--- src/rtl/fp_mult_pkg.sv ---
// Shared types and constants for the FP32 multiplier arbiter slice.
package fp_mult_pkg;

  typedef enum logic [1:0] {
    RND_NEAREST_EVEN = 2'd0,
    RND_TO_ZERO      = 2'd1,
    RND_UP           = 2'd2,
    RND_DOWN         = 2'd3
  } round_values;

  // Bit positions inside the 6-bit {zero, inf, nan, tiny, huge, inexact} flag word
  localparam int unsigned FLG_ZERO    = 5;
  localparam int unsigned FLG_INF     = 4;
  localparam int unsigned FLG_NAN     = 3;
  localparam int unsigned FLG_TINY    = 2;
  localparam int unsigned FLG_HUGE    = 1;
  localparam int unsigned FLG_INEXACT = 0;
  localparam int unsigned FLG_W       = 6;

  // Tag id is sized for the largest supported requester count (8)
  localparam int unsigned TAG_IDW = 3;

  typedef enum logic [1:0] {
    IDLE   = 2'd0,
    ACTIVE = 2'd1,
    DRAIN  = 2'd2
  } fsm_t;

  typedef struct packed {
    logic               valid;
    logic [TAG_IDW-1:0] id;
  } tag_t;

endpackage

--- src/rtl/rr_arbiter.sv ---
// Combinational round-robin arbiter: one-hot grant to the first requester
// found searching upward (with wrap) from ptr.
module rr_arbiter #(
  parameter int unsigned N   = 4,
  parameter int unsigned IDW = $clog2(N)
) (
  input  logic [N-1:0]   req,
  input  logic [IDW-1:0] ptr,
  output logic [N-1:0]   grant
);

  int unsigned idx;
  logic        found;

  always_comb begin
    grant = '0;
    found = 1'b0;
    idx   = 0;
    for (int unsigned k = 0; k < N; k++) begin
      idx = (32'(ptr) + k) % N;
      if (!found && req[idx[IDW-1:0]]) begin
        grant[idx[IDW-1:0]] = 1'b1;
        found               = 1'b1;
      end
    end
  end

endmodule

--- src/rtl/fp_mult_arbiter.sv ---
// Round-robin issue/return scheduler sharing one pipelined FP32 multiplier
// among N requesters, with owner tracking, hold/drain control and issue count.
module fp_mult_arbiter
  import fp_mult_pkg::*;
#(
  parameter int unsigned N   = 4,
  parameter int unsigned LAT = 3,
  parameter int unsigned IDW = $clog2(N)
) (
  input  logic              clk,
  input  logic              rst,
  input  logic [N-1:0]      req_valid,
  output logic [N-1:0]      req_ready,
  input  logic [32*N-1:0]   req_a,
  input  logic [32*N-1:0]   req_b,
  input  logic              hold,
  output logic              mul_in_valid,
  output logic [31:0]       mul_a,
  output logic [31:0]       mul_b,
  input  logic [31:0]       mul_z,
  input  logic [FLG_W-1:0]  mul_flags,
  output logic [N-1:0]      resp_valid,
  output logic [31:0]       resp_z,
  output logic [FLG_W-1:0]  resp_flags,
  output logic              busy,
  output logic [31:0]       issued_cnt
);

  localparam int unsigned CW = $clog2(LAT + 2);

  fsm_t           state;
  logic [IDW-1:0] rr_ptr;
  logic [N-1:0]   grant;
  logic           grant_en;
  logic           accept;
  logic [IDW-1:0] grant_id;
  logic [31:0]    sel_a;
  logic [31:0]    sel_b;
  logic [CW-1:0]  inflight;
  tag_t           tags [0:LAT];

  rr_arbiter #(.N(N), .IDW(IDW)) u_arb (
    .req   (req_valid),
    .ptr   (rr_ptr),
    .grant (grant)
  );

  // Grant is suppressed during reset so req_ready reads zero while rst is high
  always_comb begin
    grant_en  = !rst && !hold && (state != DRAIN);
    req_ready = grant & {N{grant_en}};
    accept    = |(req_valid & req_ready);
    grant_id  = '0;
    sel_a     = '0;
    sel_b     = '0;
    for (int unsigned i = 0; i < N; i++) begin
      if (grant[i]) begin
        grant_id = IDW'(i);
        sel_a    = req_a[32*i +: 32];
        sel_b    = req_b[32*i +: 32];
      end
    end
  end

  always_comb begin
    inflight = '0;
    for (int unsigned k = 0; k <= LAT; k++) begin
      inflight = inflight + CW'(tags[k].valid);
    end
  end

  assign busy = (inflight != '0) || (|resp_valid);

  // Control FSM together with the issue-side registers it governs
  always_ff @(posedge clk) begin
    if (rst) begin
      state        <= IDLE;
      rr_ptr       <= '0;
      mul_in_valid <= 1'b0;
      mul_a        <= '0;
      mul_b        <= '0;
      issued_cnt   <= '0;
    end else begin
      mul_in_valid <= accept;
      if (accept) begin
        mul_a      <= sel_a;
        mul_b      <= sel_b;
        issued_cnt <= issued_cnt + 32'd1;
        rr_ptr     <= (grant_id == IDW'(N - 1)) ? '0 : grant_id + IDW'(1);
      end
      unique case (state)
        IDLE: begin
          if (accept) state <= ACTIVE;
        end
        ACTIVE: begin
          if (hold && (inflight != '0))           state <= DRAIN;
          else if ((inflight == '0) && !accept)  state <= IDLE;
        end
        DRAIN: begin
          if (inflight == '0) state <= IDLE;
          else if (!hold)     state <= ACTIVE;
        end
        default: state <= IDLE;
      endcase
    end
  end

  // Tag stage LAT lines up with the multiplier output for the same operation
  always_ff @(posedge clk) begin
    if (rst) begin
      for (int unsigned k = 0; k <= LAT; k++) begin
        tags[k] <= '0;
      end
      resp_valid <= '0;
      resp_z     <= '0;
      resp_flags <= '0;
    end else begin
      tags[0].valid <= accept;
      tags[0].id    <= TAG_IDW'(grant_id);
      for (int unsigned k = 1; k <= LAT; k++) begin
        tags[k] <= tags[k-1];
      end
      resp_valid <= '0;
      if (tags[LAT].valid) begin
        for (int unsigned i = 0; i < N; i++) begin
          if (tags[LAT].id == TAG_IDW'(i)) resp_valid[i] <= 1'b1;
        end
        resp_z     <= mul_z;
        resp_flags <= mul_flags;
      end
    end
  end

endmodule

--- config.mk ---
export PLATFORM = ihp-sg13g2
export DESIGN_NAME = fp_mult_arbiter
export DESIGN_NICKNAME = d
export VERILOG_FILES = /design/src/rtl/fp_mult_pkg.sv /design/src/rtl/rr_arbiter.sv /design/src/rtl/fp_mult_arbiter.sv
export SDC_FILE = /design/constraint.sdc
export NUM_CORES = 1
export LEC_CHECK = 0
export BUFFER_PORTS_ARGS = -buffer_cell sg13g2_buf_4
export CORE_MARGIN = 18
export CORE_UTILIZATION = 53
export CTS_BUF_LIST = sg13g2_buf_8
export CTS_CLUSTER_DIAMETER = 60
export DETAILED_ROUTE_END_ITERATION = 6
export GPL_TIMING_DRIVEN = 0
export PLACE_DENSITY = 0.9
export SLEW_MARGIN = 10
export SYNTH_ARGS = -nofsm -noshare
export SYNTH_HDL_FRONTEND = slang
export SYNTH_SLANG_ARGS = --single-unit
--- constraint.sdc ---
create_clock -name clk -period 2.15 [get_ports clk]
set_clock_uncertainty 0.05 [all_clocks]
set_input_delay 0.43 -clock clk [delete_from_list [all_inputs] [get_ports clk]]
set_output_delay 0.43 -clock clk [all_outputs]
set_load 0.02 [all_outputs]
--- ihp-sg13g2_excerpts/config.mk ---
# From ihp-sg13g2/config.mk (excerpt)
# A value set with ?= is a default, which the design's own settings replace.
export DONT_USE_CELLS += \
sg13g2_lgcp_1 \
sg13g2_sighold \
sg13g2_slgcp_1 \
sg13g2_dfrbp_2
export CORE_MARGIN ?= 17.5
export PLACE_DENSITY ?= 0.65
export MIN_ROUTING_LAYER    ?= Metal2
export MAX_ROUTING_LAYER    ?= Metal5
--- ihp-sg13g2_excerpts/tech.lef ---
# From ihp-sg13g2/lef/sg13g2_tech.lef (excerpt)
LAYER Metal1
  TYPE ROUTING ;
  DIRECTION HORIZONTAL ;
  PITCH 0.42 ;
  WIDTH 0.16 ;
END Metal1
LAYER Metal2
  TYPE ROUTING ;
  DIRECTION VERTICAL ;
  PITCH 0.48 ;
  WIDTH 0.20 ;
END Metal2
LAYER Metal3
  TYPE ROUTING ;
  DIRECTION HORIZONTAL ;
  PITCH 0.42 ;
  WIDTH 0.20 ;
END Metal3
LAYER Metal4
  TYPE ROUTING ;
  DIRECTION VERTICAL ;
  PITCH 0.48 ;
  WIDTH 0.20 ;
END Metal4
LAYER Metal5
  TYPE ROUTING ;
  DIRECTION HORIZONTAL ;
  PITCH 0.42 ;
  WIDTH 0.20 ;
END Metal5
# From ihp-sg13g2/lef/sg13g2_stdcell.lef (excerpt)
SITE CoreSite
  CLASS CORE ;
  SIZE 0.48 BY 3.78 ;
END CoreSite
--- ihp-sg13g2_excerpts/setRC.tcl ---
# From ihp-sg13g2/setRC.tcl (excerpt)
# Resistance in kohm and capacitance in pF, per um of wire. Final timing uses extracted values instead.
set_layer_rc -layer Metal2 -resistance 2.53519E-03 -capacitance 1.69121E-04
set_layer_rc -layer Metal3 -resistance 1.54329E-03 -capacitance 1.82832E-04
set_layer_rc -layer Metal4 -resistance 6.31424E-04 -capacitance 1.66454E-04
set_layer_rc -layer Metal5 -resistance 6.84051E-04 -capacitance 8.57431E-05
set_wire_rc -signal -resistance 2.07259E-03 -capacitance 1.73072E-04
set_wire_rc -clock -resistance 2.48603E-03 -capacitance 1.44812E-04
--- ihp-sg13g2_excerpts/cells.lib ---
/* Parts of the Liberty data used for synthesis and timing (excerpt, values as in the source).
   Cells: for some kinds of gate, the type with the most instances after synthesis of the first run.
   Some cells of the worst setup path after synthesis of the first run are included. Delay tables
   are given for some arcs of that path. The other tables are samples, cut to their first index
   points. Other cells, attributes and tables are omitted. */
/* ihp-sg13g2/lib/sg13g2_stdcell_typ_1p20V_25C.lib */
library (sg13g2_stdcell_typ_1p20V_25C) {
  delay_model : table_lookup;
  capacitive_load_unit (1,pf);
  leakage_power_unit : "1pW";
  time_unit : "1ns";
  voltage_unit : "1V";
  nom_temperature : 25;
  nom_voltage : 1.2;
  operating_conditions (sg13g2_stdcell_typ_1p20V_25C) {
    process : 1;
    temperature : 25;
    voltage : 1.2;
  }
  power_lut_template (POWER_7x7ds1) {
    variable_1 : input_transition_time;
    variable_2 : total_output_net_capacitance;
  }
  lu_table_template (TIMING_DELAY_7x7ds1) {
    variable_1 : input_net_transition;
    variable_2 : total_output_net_capacitance;
  }
  power_lut_template (passive_POWER_7x1ds1) {
    variable_1 : input_transition_time;
  }
  cell (sg13g2_a221oi_1) {
    area : 14.5152;
    cell_leakage_power : 157.856;
    pin (Y) {
      direction : "output";
      function : "!((A1*A2)+(B1*B2)+C1)";
      internal_power () {
        related_pin : "C1";
        rise_power (POWER_7x7ds1) {
          index_1 ("0.0186, 0.0966");
          index_2 ("0.001, 0.0234, 0.039");
          values ( \
            "0.00379407, 0.00411218, 0.00411324", \
            "0.0036482, 0.00386888, 0.00390409" \
          );
        }
      }
    }
    pin (A1) {
      direction : "input";
      capacitance : 0.00296655;
    }
    pin (A2) {
      direction : "input";
      capacitance : 0.00300247;
    }
    pin (B1) {
      direction : "input";
      capacitance : 0.00292453;
    }
    pin (B2) {
      direction : "input";
      capacitance : 0.00302059;
    }
    pin (C1) {
      direction : "input";
      capacitance : 0.0028559;
    }
  }
  cell (sg13g2_buf_4) {
    area : 14.5152;
    pin (X) {
      direction : "output";
      function : "A";
      timing () {
        related_pin : "A";
        timing_sense : positive_unate;
        timing_type : combinational;
        cell_fall (TIMING_DELAY_7x7ds1) {
          index_1 ("0.0186, 0.0966, 0.174, 0.3294, 0.6408, 1.263, 2.5074");
          index_2 ("0.001, 0.0936, 0.156, 0.2592, 0.432, 0.72, 1.2");
          values ( \
            "0.0624446, 0.126646, 0.162059, 0.219971, 0.3164, 0.47678, 0.744084", \
            "0.0998451, 0.165055, 0.200625, 0.258456, 0.354944, 0.515315, 0.782426", \
            "0.124525, 0.191821, 0.227359, 0.285247, 0.381483, 0.541902, 0.809068", \
            "0.159644, 0.231784, 0.267445, 0.325087, 0.421314, 0.581694, 0.848629", \
            "0.206049, 0.287523, 0.324136, 0.381138, 0.476863, 0.636349, 0.903047", \
            "0.260422, 0.356317, 0.393672, 0.451581, 0.546171, 0.704788, 0.970741", \
            "0.316414, 0.433542, 0.476436, 0.536923, 0.632485, 0.792146, 1.05667" \
          );
        }
      }
    }
    pin (A) {
      direction : "input";
      capacitance : 0.00370215;
    }
  }
  cell (sg13g2_dfrbpq_1) {
    area : 48.9888;
    cell_leakage_power : 510.516;
    pin (Q) {
      direction : "output";
      function : "IQ";
    }
    pin (CLK) {
      direction : "input";
      capacitance : 0.00276968;
      internal_power () {
        rise_power (passive_POWER_7x1ds1) {
          index_1 ("0.0186, 0.0966, 0.174");
          values ( \
            "0.0110468, 0.0106605, 0.0106869" \
          );
        }
      }
    }
    pin (D) {
      direction : "input";
      capacitance : 0.00141962;
    }
    pin (RESET_B) {
      direction : "input";
      capacitance : 0.00508666;
    }
    ff (IQ,IQN) {
      clear : "RESET_B'";
      clocked_on : "CLK";
      next_state : "D";
    }
  }
  cell (sg13g2_inv_1) {
    area : 5.4432;
    cell_leakage_power : 63.0032;
    pin (Y) {
      direction : "output";
      function : "!(A)";
    }
    pin (A) {
      direction : "input";
      capacitance : 0.00286745;
    }
  }
  cell (sg13g2_nand3_1) {
    area : 9.072;
    pin (Y) {
      direction : "output";
      function : "!(A*B*C)";
      timing () {
        related_pin : "B";
        timing_sense : negative_unate;
        timing_type : combinational;
        cell_fall (TIMING_DELAY_7x7ds1) {
          index_1 ("0.0186, 0.0966, 0.174, 0.3294, 0.6408, 1.263, 2.5074");
          index_2 ("0.001, 0.0234, 0.039, 0.0648, 0.108, 0.18, 0.3");
          values ( \
            "0.0533148, 0.188643, 0.281644, 0.435409, 0.692412, 1.12095, 1.83511", \
            "0.0793009, 0.223065, 0.316535, 0.470481, 0.727995, 1.15692, 1.87092", \
            "0.0964369, 0.254611, 0.349713, 0.504202, 0.761771, 1.19054, 1.9057", \
            "0.119542, 0.308527, 0.411013, 0.569884, 0.82877, 1.25777, 1.97299", \
            "0.151558, 0.395689, 0.514605, 0.689952, 0.960926, 1.39386, 2.10871", \
            "0.19783, 0.52577, 0.675432, 0.886294, 1.19177, 1.65365, 2.38264", \
            "0.268195, 0.709684, 0.911292, 1.18024, 1.55747, 2.09096, 2.88425" \
          );
        }
      }
    }
    pin (A) {
      direction : "input";
      capacitance : 0.00287977;
    }
    pin (B) {
      direction : "input";
      capacitance : 0.00300949;
    }
    pin (C) {
      direction : "input";
      capacitance : 0.00297917;
    }
  }
}
# Word level (Yosys, flattened, before mapping)
# Memories as Yosys holds them, arrays and structs flattened.
# Cells that the tools add are included.
[op_classes]
addsub = 8
n_lt_le_gt_ge = 8
n_eq_ne = 10
n_mux = 53
bitwise = 11
reduce_logical = 26
[ops]
columns = ["operator", "n"]
rows = [
  ["2-to-1 mux 32 bit", 8],
  ["adder 32 x 1 -> 32 bit, second input constant", 1],
  ["2-to-1 mux 4 bit", 7],
  ["2-to-1 mux 1 bit", 20],
  ["2-to-1 mux 2 bit", 8],
  ["less-than comparator 2 x 3 -> 1 bit, second input constant", 4],
  ["OR 4 bit", 3],
  ["logical AND 1 bit", 11],
  ["bitwise AND 4 bit", 2],
  ["binary-select mux 1 bit (select 2 bit)", 4],
  ["demux 1 bit (select 2 bit)", 4],
  ["greater-or-equal comparator 2 x 1 -> 1 bit, second input constant", 4],
  ["OR reduction 4 bit", 2],
  ["equality test 3 x 2 -> 1 bit, second input constant", 2],
  ["logical NOT 1 bit", 6],
  ["logical NOT 3 bit", 2],
  ["!= test 3 bit, second input constant", 2],
  ["one-hot mux 2 bit (3 select lines)", 1],
  ["OR 1 bit", 5],
  ["adder 2 x 1 -> 2 bit, second input constant", 2],
  ["adder 2 bit, second input constant", 2],
  ["equality test 2 bit, second input constant", 2],
  ["!= test 2 bit, second input constant", 2],
  ["adder 2 x 1 -> 3 bit", 1],
  ["other kinds (11)", 11],
]
[totals]
register_bits = 143
ram_bits = 16
output_inout_bits = 144
word_cells = 126
memories = 1
[mem_list]
columns = ["name", "words", "word_bits", "rd", "rd_ports_with_merged_regs", "write_ports", "line_no", "rtl"]
rows = [
  ["tags", 4, 4, 4, 0, 4, "fp_mult_arbiter.sv:40", "tag_t tags [0:LAT];"],
]

# Depth between registers and ports, before layout
# Gate-level depths: netlist of the first run.
[logic_depth]
depth_word = 20
depth_mapped = 9

# By module
# From an unflattened synthesis of the first run, not the netlist that was laid out.
[hier_totals]
cells_unflattened = 880
hier_area_um2 = 14460.0
[modules_own_cells]
columns = ["module", "n_inst", "cells_each", "area_per_inst_um2"]
rows = [
  ["fp_mult_arbiter", 1, 858, 14280.4],
  ["rr_arbiter", 1, 22, 179.6],
]

# Worst setup path before layout of the first run
# OpenSTA, ideal clock, no wires.
[synth_timing]
kind = "input to output"
startpoint = "input req_valid[0]"
endpoint = "output req_ready[3]"
t_arrival_ns = 0.971
t_required_ns = 1.670
slack_ns = 0.699
path_stages = 5
n_path_buf = 1
path_cell_list = "buf_4 > nor2b_1 > o21ai_1 > nand3_1 > nor2_1"
[synth_via]
elab_chain_len = 13
[synth_lines]
columns = ["item", "line_no", "rtl"]
rows = [
  ["from (decl)", "fp_mult_arbiter.sv:12", "input logic [N-1:0] req_valid,"],
  ["binary-select mux 1 bit (select 2 bit)", "rr_arbiter.sv:21", "if (!found && req[idx[IDW-1:0]]) begin"],
  ["2-to-1 mux 1 bit (implied by the code)", "rr_arbiter.sv:21", ""],
  ["2-to-1 mux 1 bit", "rr_arbiter.sv:21", ""],
  ["logical NOT 1 bit", "rr_arbiter.sv:21", ""],
  ["logical AND 1 bit", "rr_arbiter.sv:21", ""],
  ["2-to-1 mux 1 bit", "rr_arbiter.sv:21", ""],
  ["logical NOT 1 bit", "rr_arbiter.sv:21", ""],
  ["logical AND 1 bit", "rr_arbiter.sv:21", ""],
  ["2-to-1 mux 1 bit", "rr_arbiter.sv:21", ""],
  ["logical NOT 1 bit", "rr_arbiter.sv:21", ""],
  ["logical AND 1 bit", "rr_arbiter.sv:21", ""],
  ["2-to-1 mux 4 bit *", "rr_arbiter.sv:21", ""],
  ["bitwise AND 4 bit *", "fp_mult_arbiter.sv:51", "req_ready = grant & {N{grant_en}};"],
  ["to (decl)", "fp_mult_arbiter.sv:13", "output logic [N-1:0] req_ready,"],
]
# Every way passes the cells marked *; elsewhere a longest branch is shown, timed or not. The select of a mux whose other input is x is not followed.

# Final worst setup path of the first run
[layout_timing]
startpoint = "register rr_ptr[1]"
endpoint = "register mul_a[10]"
[layout_via]
elab_chain_len = 16
[layout_lines]
columns = ["item", "line_no", "rtl"]
rows = [
  ["from (decl)", "fp_mult_arbiter.sv:32", "logic [IDW-1:0] rr_ptr;"],
  ["from (signal assigned)", "fp_mult_arbiter.sv:89", "rr_ptr <= (grant_id == IDW'(N - 1)) ? '0 : grant_id + IDW'(1);"],
  ["parallel branches: the longest is 11 deep, another holds less-than comparator 2 x 3 -> 1 bit", "-", ""],
  ["2-to-1 mux 4 bit *", "rr_arbiter.sv:21", ""],
  ["2-to-1 mux 32 bit (4 in series)", "fp_mult_arbiter.sv:57", "if (grant[i]) begin"],
  ["to (signal assigned)", "fp_mult_arbiter.sv:86", "mul_a <= sel_a;"],
  ["to (decl)", "fp_mult_arbiter.sv:18", "output logic [31:0] mul_a,"],
]
# Every way passes the cells marked *. The select of a mux whose other input is x is not followed.
# A chain may end at the register's enable or synchronous reset.

# The excerpt's cells in the synthesized netlist of the first run
[synth_cells_by_type]
columns = ["cell", "n", "total_area_um2"]
rows = [
  ["dfrbpq_1", 154, 7544.3],
  ["a221oi_1", 128, 1857.9],
  ["inv_1", 76, 413.7],
  ["nand3_1", 11, 99.8],
  ["buf_4", 7, 101.6],
  ["types not in the excerpt (30)", 439, 4555.4],
  ["all cells", 815, 14572.7],
]

# Slew, load and delay along the worst setup path after synthesis of the first run
# OpenSTA, ideal clock, no wires.
[synth_launch]
kind = "input to output"
input_arrival_ns = 0.4300
[synth_path_arcs]
columns = ["cell", "arc", "edges", "input_transition_ns", "output_load_pF", "arc_delay_ns", "out_arrival_ns"]
rows = [
  ["buf_4", "A->X", "fall->fall", 0.0000, 0.0204, 0.0669, 0.4969],
  ["nor2b_1", "B_N->Y", "fall->fall", 0.0299, 0.0032, 0.0690, 0.5659],
  ["o21ai_1", "A2->Y", "fall->rise", 0.0246, 0.0057, 0.0938, 0.6596],
  ["nand3_1", "B->Y", "rise->fall", 0.0928, 0.0088, 0.1283, 0.7879],
  ["nor2_1", "B->Y", "fall->rise", 0.1022, 0.0200, 0.1834, 0.9713],
]
[synth_path_end]
t_arrival_ns = 0.9713
t_required_ns = 1.6700
slack_ns = 0.6987

==> results of run 1 <==
## layer usage
metal,vias to the layer above,GRT usage [%]
Metal5,-,0
Metal4,19,1.47
Metal3,597,25.5
Metal2,4553,45.0
Metal1,4393,-
## cell type report
class                      count  area (µm²)
buffer                        84        1120
tie                          154        1120
clock buffer                  49        1160
clock inverter                 6        32.7
multi-input combinational    499        5490
fill                         825        3100
inverter                      77         421
sequential                   154        7540
timing repair buffer         507        6870
## worst paths after layout
kind | start | to | slack (ns) | cells past startpoint
max | rr_ptr[1] | mul_a[10] | 0.22 | 11
min | tags[2][0] | tags[3][0] | 0.21 | 1
max reg2reg | rr_ptr[1] | mul_a[10] | 0.22 | 11
min reg2reg | tags[2][0] | tags[3][0] | 0.21 | 1
## power by group
part	switching [µW]	internal [µW]
registers	47.1	4020
logic	500	549
clock network	946	1680
total	1490	6240
## worst reg2reg max path, delay by kind of cell, from the launching register on
| kind | cells | stage delay [ns] |
|---|---|---|
| AND/OR/NAND/NOR | 2 | 0.19 |
| buffers and inverters | 6 | 0.93 |
| AO/OA/AOI/OAI | 3 | 0.44 |
| flip-flops | 1 | 0.17 |
## layout by cell type, fill, tap and decap left out, drive strengths merged
master / instances
a21oi: 52
a22oi: 64
nand3: 11
buf: 640
and3: 7
a21o: 1
tiehi: 154
or3: 3
nor4: 8
xor2: 8
nor2b: 12
a221oi: 128
or4: 1
o21ai: 10
and4: 8
nor2: 36
nor3: 11
and2: 2
inv: 83
dfrbpq: 154
xnor2: 19
nand4: 9
nand2b: 44
or2: 7
nand2: 56
nand3b: 2
## metrics by stage
| stage | setup WS (ns) | utilization (%) | total power (µW) | std cells | cell area, µm² |
|---|---|---|---|---|---|
| after global routing | 0.132 | 88.5 | 7910 | 1530 | 23700 |
| final | 0.224 | 88.5 | 7730 | 1530 | 23700 |
| after floorplan | 0.699 | - | 4500 | 968 | 15700 |
| after global placement | 0.587 | 82.2 | 5030 | 1407 | 22100 |
| after CTS | 0.239 | 88.5 | 7690 | 1530 | 23700 |
| after detailed placement | 0.00945 | 84.0 | 5100 | 1475 | 22600 |
## flip-flops by register name, indices dropped and copies added (netlist names)
| register | cells |
|---|---|
| resp_flags | 6 |
| state | 2 |
| resp_valid | 4 |
| rr_ptr | 2 |
| resp_z | 32 |
| issued_cnt | 32 |
| mul_b | 32 |
| tags | 11 |
| mul_a | 32 |
| mul_in_valid | 1 |
## synthesized netlist by cell type, drive strengths merged, types with 2 or more instances
cell      n
nor2b    12
xnor2    19
and3      7
nand2b   44
nor4      8
nand2    56
nand4     9
or2       7
a22oi    64
nor2     36
and4      8
buf      84
and2      2
o21ai    10
xor2      8
nand3b    2
a21oi    52
nor3     11
a221oi  128
dfrbpq  154
nand3    11
or3       3
inv      77
## kinds of logic after synthesis
family,Yosys count
XOR/XNOR,27
buffers and inverters,161
other,1
AO/OA/AOI/OAI,255
AND/OR/NAND/NOR,217
flip-flops,154
==> results.md, run 1 <==
* Crit start category: register
* Cell variety after synth at 35
* Vias at 9562
* Setup TNS at 0 ns
* Final setup vio count at 0
* Xor and xnor area share after synthesis at 2.69%
* H-tree Lvls at 5
* Pin count of the biggest net entering global routing at 17
* Drt wl/cell at 35.8 µm
* Mux contribution to synthesized area at 0%
* Post-CTS Hold Buffers at 0
* Port Buffer Count at 439
* RSZ-0062 raised after global routing: no
* CP Data Arrival Time at 2.02 ns
* Worst-path fanout max at 8
* Row count at 43
* Metal2 WL at 27.8 mm
* Cells after Synth at 815
* Post-Route WL at 54.8 mm
* Share of cells above drive strength 1 at 36.2%
* VDD IR max at 8.10 mV
* Final Slew Violations at 0
* Routability congestion estimate from global placement at 0.639
* Status: finished, violations left
* Endpoints failing hold at 0
* Antenna Cells at 0
* Yosys warns at 1
* Setup bufs post-CTS at 0
* Total gr overflow at 0
* Buf/Inv on CP at 6
* Core area at 26800 µm²
* # Taps at 0
* First-pass GRT wire length at 78.7 mm
* Cts bufs inserted at 49
* Final min period at 1.93 ns
* Final #Nets at 1827
* Req. time, crit path at 2.24 ns
* Max layer used: Metal5
* Worst slew margin at 76.9%
* Synth Flop Type: dfrbpq_1
* Synth-to-Final Area Change at 62.9%
* CP dominant cell by count: buf_1
* Clk slew on worst S/H paths at 0.03 ns
* GRT Util Overall at 17.4%
* Compound-gate portion of the synthesized area at 21.5%
* Max-fanout violation count at 1
* Max_cap viols at 0
* Failing checks: fanout limit
* Clock Tree Buf Depth at 3
* PD cells at 326 nW/µm²
* Hold crit path type: reg -> reg
* Antenna Nets Post-Route at 0
* Die extent in x at 202 µm
* Crit Path Category: reg -> reg
* Post_cts resized at 0
* Wire length on Metal3 at 22.6 mm
* Starting Density at 54.3%
* Simple-Gate Fraction of Synth Area at 13.4%
* Top Ports at 445
* Post-synthesis sequential area ratio at 51.8%
* Die ar. at 40700 µm²
* Synth Register Bits at 154
* Metal4 routed WL at 4.21 mm
* Top post-synthesis cells by area: dfrbpq_1, a221oi_1, a22oi_1
* Die height at 202 µm
* Largest family of logic cells by synthesized area: compound AO/OA/AOI/OAI gates
* Fmax at 0.519 GHz
* Drt drc at 0
* Cell family with most CP delay: buffers and inverters
* Initial antenna violation count at 0
* CTS tree: done
* Clock sinks at 154
* DRT Pass-1 Iters at 5
* Final Hold Slack at 0.205 ns
* Worst slew pin tran at 0.580 ns
* Cells along the critical path: buf_4, nand2b_1, a21oi_1, or2_1, buf_1, buf_8, buf_1, buf_8, buf_1, a22oi_1, a221oi_1
* Top cell type's share of synthesized area at 51.8%
* Via density at 6.25
* Number of global-route vias before repair at 9570
* HPWL Detailed at 42.3 mm
* Mapped Area at 14600 µm²
* Initial DRC count at 835
* CP max-delay cell: buf_1
* Setup crit end kind: register
* Clock Latency Late Sink at 0.30 ns
* Avg Inst Size Synth at 17.9 µm²
* Slowest stage delay, CP at 0.28 ns
* Cell taking the most area after synthesis: dfrbpq_1
* Leakage Power at 0.446 µW
* Tcrit/Tclk final at 89.6%
* Root Driver: buf_8
(Power assumes the default switching activity.)
==> inputs of run 2 (changes only) <==
--- a/config.mk
+++ b/config.mk
@@ -7,13 +7,15 @@
 export LEC_CHECK = 0
 export BUFFER_PORTS_ARGS = -buffer_cell sg13g2_buf_4
 export CORE_MARGIN = 18
-export CORE_UTILIZATION = 53
+export CORE_UTILIZATION = 52
 export CTS_BUF_LIST = sg13g2_buf_8
 export CTS_CLUSTER_DIAMETER = 60
 export DETAILED_ROUTE_END_ITERATION = 6
 export GPL_TIMING_DRIVEN = 0
-export PLACE_DENSITY = 0.9
+export HOLD_SLACK_MARGIN = 0.15
+export PLACE_DENSITY = 0.89
 export SLEW_MARGIN = 10
 export SYNTH_ARGS = -nofsm -noshare
 export SYNTH_HDL_FRONTEND = slang
+export SYNTH_HIERARCHICAL = 1
 export SYNTH_SLANG_ARGS = --single-unit
==> results.md, run 2 <==
* Pwr Total at 7530 µW (-2.6%)
* Vias at 9841 (+2.9%)
* Clock share of power at 34.2% (+0.3 points)
* Top cell type's share of synthesized area at 52.2% (+0.40 points)
* Worst slew margin at 79.6% (+2.7 points)
* Max-fanout violation count at 1 (unchanged)
* Crit Path Category: in -> out
* Clock Latency Late Sink at 0.30 ns (about the same)
* Number of global-route vias before repair at 9752 (+1.9%)
* Synth cell count leaders: dfrbpq_1, a21oi_1, nor2_1
* Via density at 6.10 (-2.4%)
* Endpoints failing hold at 0 (unchanged)
* Leakage Power at 0.438 µW (-1.7%)
* Starting Density at 53.6% (-0.73 points)
* Tcrit/Tclk final at 97.7% (+8.1 points)
* Die ar. at 41100 µm² (+0.93%)
* CTS tree: done
* Cells along the critical path: buf_4, nor2_1, o21ai_1, a21oi_1, buf_8, buf_2, buf_8, buf_1, buf_4, and2_1, buf_4
* Most frequent cells in the layout: buf_4, tiehi, dfrbpq_1
* Comb power frac at 12.4% (-1.2 points)
* Slowest stage delay, CP at 0.13 ns (-0.15 ns)
* Cts bufs inserted at 49 (unchanged)
* Top Ports at 445 (unchanged)
* Setup crit end kind: output port
* Routability congestion estimate from global placement at 0.701 (+9.7%)
* CP max-delay cell: a21oi_1
* Pin count of the biggest net entering global routing at 17 (unchanged)
* Cell taking the most area after synthesis: dfrbpq_1
* Final Slew Violations at 0 (unchanged)
* Min-delay src: tags[1][1]
* Worst slew pin tran at 0.511 ns (-0.0689 ns)
* Sw power at 1400 µW (-6.4%)
* Failing checks: fanout limit
* Fmax at 0.476 GHz (-8.3%)
* Final #Nets at 1910 (+4.5%)
* Synth Register Bits at 154 (unchanged)
* Worst-path fanout max at 8 (unchanged)
* Clock sinks at 154 (unchanged)
* Max_cap viols at 0 (unchanged)
* Synth-to-Final Area Change at 65.1%
* Clock Tree Buf Depth at 3 (unchanged)
* Status: finished, violations left
* Total gr overflow at 0 (unchanged)
* Initial antenna violation count at 0 (unchanged)
* Final min period at 2.10 ns (+0.174 ns)
* Req. time, crit path at 1.67 ns (-0.57 ns)
* HPWL Detailed at 44.2 mm (+4.4%)
* VDD IR max at 3.99 mV (-51%)
* Yosys warns at 4 (+3)
* DRT Pass-1 Iters at 5 (unchanged)
* Antenna Nets Post-Route at 0 (unchanged)
* Switching Share at 18.5% (-0.76 points)
* Worst setup path start: req_valid[1]
* Initial DRC count at 878 (+5.1%)
* Share of cells above drive strength 1 at 34.0% (-2.2 points)
* GRT Util Overall at 17.2% (-0.19 points)
* Port Buffer Count at 443 (+0.91%)
* Root Driver: buf_8
* Hold crit path type: reg -> reg
* Die extent in x at 203 µm (+0.47%)
* PD cells at 315 nW/µm² (-3.2%)
* Cell variety after synth at 32 (-8.6%)
* CP Data Arrival Time at 1.62 ns (-0.40 ns)
* CP dominant cell by count: buf_4
* Crit start category: primary input
* Post-synthesis sequential area ratio at 52.2% (+0.40 points)
* Post-Route WL at 54.5 mm (-0.49%)
* Drt wl/cell at 33.8 µm (-5.6%)
* Mapped Area at 14500 µm² (-0.77%)
* Top post-synthesis cells by area: dfrbpq_1, a21oi_1, a221oi_1
* Drt drc at 0 (unchanged)
* Flop pwr share at 53.4% (+0.9 points)
* Most common cell after layout, fill and taps aside: buf_4
* Synth Flop Type: dfrbpq_1
* Final Instance Area at 23900 µm² (+0.60%)
* Dpl cell area at 22600 µm² (+0.11%)
* Core area at 27000 µm² (+0.58%)
* Most common cell in the netlist: dfrbpq_1
* Final setup vio count at 0 (unchanged)
* # Taps at 0 (unchanged)
* First-pass GRT wire length at 78.6 mm (-0.11%)
* Avg Inst Size Synth at 16.4 µm² (-8.1%)
* Internal Power at 6140 µW (-1.7%)
* Cells after Synth at 880 (+8.0%)
* H-tree Lvls at 5 (unchanged)
* Die height at 203 µm (+0.47%)
* Clk slew on worst S/H paths at 0.02 ns (about the same)
* Row count at 43 (unchanged)
* Reg2reg start: rr_ptr[0]
* Antenna Cells at 0 (unchanged)
-- run 2: cell families after synthesis --
logic type,count (synthesis),synth area share (%)
and+or+nand+nor,272,15.7
muxes,1,0.125
buffers and inverters,99,5.71
DFF,154,52.2
xor gates and xnor gates,21,2.11
other,1,0.0502
AOI/OAI and AO/OA,332,24.1
-- run 2: metrics by stage --
stage | setup TNS (ns) | hold WS [ns] | instances | setup WS [ns] | utilization [%]
global route | -0.0647 | 0.218 | 1613 | -0.0341 | 88.5
CTS | 0 | 0.208 | 1611 | 0.0342 | 88.2
finish | 0 | 0.208 | 1613 | 0.0503 | 88.5
detailed placement | -11.03 | 0.201 | 1555 | -0.236 | 83.6
global placement | 0 | 0.198 | 1476 | 0.0452 | 81.5
floorplan | 0 | 0.196 | 1033 | 0.464 | -
-- run 2: power groups by stage --
stage | combinational, µW | clock (µW) | sequential, µW
2_1_floorplan | 287 | 0 | 4080
3_3_place_gp | 835 | 0 | 4050
4_1_cts | 901 | 2570 | 4020
5_1_grt | 990 | 2700 | 4030
3_5_place_dp | 886 | 0 | 4060
6_report | 932 | 2580 | 4030
-- run 2: final timing paths --
| path | end | slack, ns | depth (start not counted) |
|---|---|---|---|
| max reg2reg | mul_a[25] | 0.09 | 14 |
| max | req_ready[3] | 0.05 | 11 |
| min reg2reg | tags[2][1] | 0.21 | 1 |
| min | tags[2][1] | 0.21 | 1 |
-- run 2: metal layers --
metal,GRT usage [%],wire (µm),vias up
Metal5,0,71,-
Metal3,27.0,24400,588
Metal4,1.36,4170,8
Metal1,-,-,4659
Metal2,42.4,25800,4586
-- run 2: cell type report --
| type | instances | area [µm²] |
|---|---|---|
| plain buffers | 85 | 764 |
| clock inverters | 6 | 32.7 |
| fillers | 882 | 3110 |
| clock buffers | 49 | 1160 |
| multi-input cells | 626 | 6090 |
| flip-flops and latches | 154 | 7550 |
| inverters | 14 | 76.2 |
| tie cells | 154 | 1120 |
| repair buffers | 525 | 7100 |
-- run 2: timing repair --
| action | 4_1_cts | 5_1_grt |
|---|---|---|
| gates resized for setup | 13 | 15 |
| pin swaps | 0 | 1 |
| setup buffers | 1 | 2 |
| hold buffers | 0 | 0 |
| endpoints found under the hold margin | 0 | 0 |
| endpoints found under the setup margin | 18 | 38 |
-- run 2: worst max-delay path: cells and delay by family --
kind	cells	cell delay, ns
compound gates	2	0.23
simple gates	2	0.22
buf+inv	7	0.74
==> inputs of run 3 (changes only) <==
--- a/config.mk
+++ b/config.mk
@@ -6,7 +6,6 @@
 export NUM_CORES = 1
 export LEC_CHECK = 0
 export BUFFER_PORTS_ARGS = -buffer_cell sg13g2_buf_4
-export CORE_MARGIN = 18
 export CORE_UTILIZATION = 52
 export CTS_BUF_LIST = sg13g2_buf_8
 export CTS_CLUSTER_DIAMETER = 60
==> results.md, run 3 (same netlist as run 2, synthesis figures left out) <==
* Clock Tree Buf Depth at 3 (unchanged)
* Leakage Power at 0.444 µW (+1.4%)
* Fmax at 0.483 GHz (+1.5%)
* Clock Latency Late Sink at 0.30 ns (about the same)
* CP max-delay cell: buf_4
* Core area at 27000 µm² (unchanged)
* Starting Density at 53.6% (unchanged)
* Cts bufs inserted at 49 (unchanged)
* Drt wl/cell at 33.6 µm (-0.64%)
* Final #Nets at 1907 (-0.16%)
* Die height at 202 µm (-0.49%)
* Pin count of the biggest net entering global routing at 17 (unchanged)
* Most common cell after layout, fill and taps aside: buf_4
* Synth-to-Final Area Change at 64.8%
* Initial antenna violation count at 0 (unchanged)
* Final min period at 2.07 ns (-0.0309 ns)
* VDD IR max at 4.62 mV (+16%)
* Endpoints failing hold at 0 (unchanged)
* # Taps at 0 (unchanged)
* Total gr overflow at 0 (unchanged)
* Drt drc at 0 (unchanged)
* Initial DRC count at 782 (-11%)
* Failing checks: fanout limit
* Most frequent cells in the layout: buf_4, tiehi, dfrbpq_1
* Crit start category: primary input
* Die ar. at 40700 µm² (-0.98%)
* Routability congestion estimate from global placement at 0.693 (-1.1%)
* RSZ-0062 raised after global routing: no
* Setup crit end kind: output port
* First-pass GRT wire length at 77.8 mm (-1.0%)
* Row count at 43 (unchanged)
* Worst slew pin tran at 0.554 ns (+0.0429 ns)
* Clock sinks at 154 (unchanged)
* Final Slew Violations at 0 (unchanged)
* Hold Path Cell Cnt at 1 (unchanged)
* Pwr Total at 7530 µW (about the same)
* Via density at 6.09 (-0.12%)
* Clk slew on worst S/H paths at 0.02 ns (about the same)
* Top Ports at 445 (unchanged)
* HPWL Detailed at 43.7 mm (-1.0%)
* Final setup vio count at 0 (unchanged)
* Share of cells above drive strength 1 at 33.7% (-0.25 points)
* Tcrit/Tclk final at 96.2% (-1.4 points)
* Post-Route WL at 54.0 mm (-0.82%)
* Worst-path fanout max at 8 (unchanged)
* Status: finished, violations left
* Fillers at 869 (-1.5%)
* CP dominant cell by count: buf_4
* Number of global-route vias before repair at 9621 (-1.3%)
* DRT Pass-1 Iters at 5 (unchanged)
* Hold crit path type: reg -> reg
* Slowest stage delay, CP at 0.14 ns (about the same)
* Post-CTS Hold Buffers at 0 (unchanged)
* Antenna Cells at 0 (unchanged)
* CTS tree: done
* Metal2 WL at 26.0 mm (+0.62%)
* Vias at 9811 (-0.30%)
* Max-fanout violation count at 1 (unchanged)
* Crit Path Category: in -> out
* CP Data Arrival Time at 1.59 ns (-0.03 ns)
* Reg2reg path depth at 13 (-1)
* Setup WS post-layout at 0.0813 ns (+0.0309 ns)
* Antenna Nets Post-Route at 0 (unchanged)
* Wire length on Metal3 at 24.2 mm (-0.76%)
* Final Non-Filler Cells at 1610 (-0.19%)
* GRT Util Overall at 17.1% (-0.086 points)
* Max_cap viols at 0 (unchanged)
* Placed Instances at 1555 (unchanged)
* Post-layout util at 88.3% (-0.16 points)
* Port Buffer Count at 443 (unchanged)
* PD cells at 316 nW/µm² (about the same)
* Cells along the critical path: buf_4, nor2_1, o21ai_1, a21oi_1, buf_8, buf_2, buf_4, buf_2, buf_4, and2_1, buf_4
* H-tree Lvls at 5 (unchanged)
* Req. time, crit path at 1.67 ns (about the same)
* Metal4 routed WL at 3.79 mm (-9.1%)
* Die extent in x at 202 µm (-0.49%)
* Worst slew margin at 77.9% (-1.7 points)
* Root Driver: buf_8
* Post-place setup slack at -0.298 ns (-0.0621 ns)
## run 3: changes by cell type in the layout (fill, tap and decap cells not counted), sizes merged
cell,change
buf,-3
## run 3: worst max-delay path: cells and delay by family
family | cells | cell delay, ns
buffers and inverters | 7 | 0.78
AND/OR/NAND/NOR | 2 | 0.20
AO/OA/AOI/OAI | 2 | 0.18
## run 3: area by class of cell
class                           instances  area [µm²]  share of cell area, %
Buffer                                 85         771                   3.23
Clock buffer                           49        1160                   4.85
Clock inverter                          6        32.7                  0.137
Inverter                               14        76.2                  0.320
Multi-Input combinational cell        626        6090                   25.5
Sequential cell                       154        7550                   31.7
Tie cell                              154        1120                   4.69
Timing Repair Buffer                  522        7050                   29.6
## run 3: stage by stage
| step | setup TNS, ns | hold slack, ns | instance area, µm² |
|---|---|---|---|
| 6_report | 0 | 0.209 | 23800 |
| 5_1_grt | 0 | 0.218 | 23800 |
| 4_1_cts | 0 | 0.209 | 23800 |
| 3_5_place_dp | -11.07 | 0.201 | 22600 |
| 3_3_place_gp | 0 | 0.198 | 22000 |
| 2_1_floorplan | 0 | 0.196 | 15600 |
## run 3: path summary, 6_finish.rpt
| path | startpoint | end | slack [ns] |
|---|---|---|---|
| worst max-delay path | req_valid[1] | req_ready[3] | 0.08 |
| worst min-delay path | tags[0][1] | tags[1][1] | 0.21 |
| worst max register to register | rr_ptr[0] | mul_b[17] | 0.12 |
| worst min register to register | tags[0][1] | tags[1][1] | 0.21 |
## run 3: metal layers
metal	up-vias	GRT usage, %	part of all wire (%)
Metal1	4665	-	-
Metal2	4622	42.4	48
Metal3	516	26.7	45
Metal4	8	1.33	7.0
Metal5	-	0	0.050
## run 3: timing repair
item                                    CTS  global route
setup buffers                             0             0
pin swaps                                 0             0
cloned                                    0             0
resized for setup                        12            10
endpoints found under the setup margin    9            48
## run 3: power breakdown
group | total (µW) | switching, µW | internal, µW
sequential | 4020 | 35.9 | 3990
clock | 2580 | 910 | 1670
combinational | 918 | 447 | 470
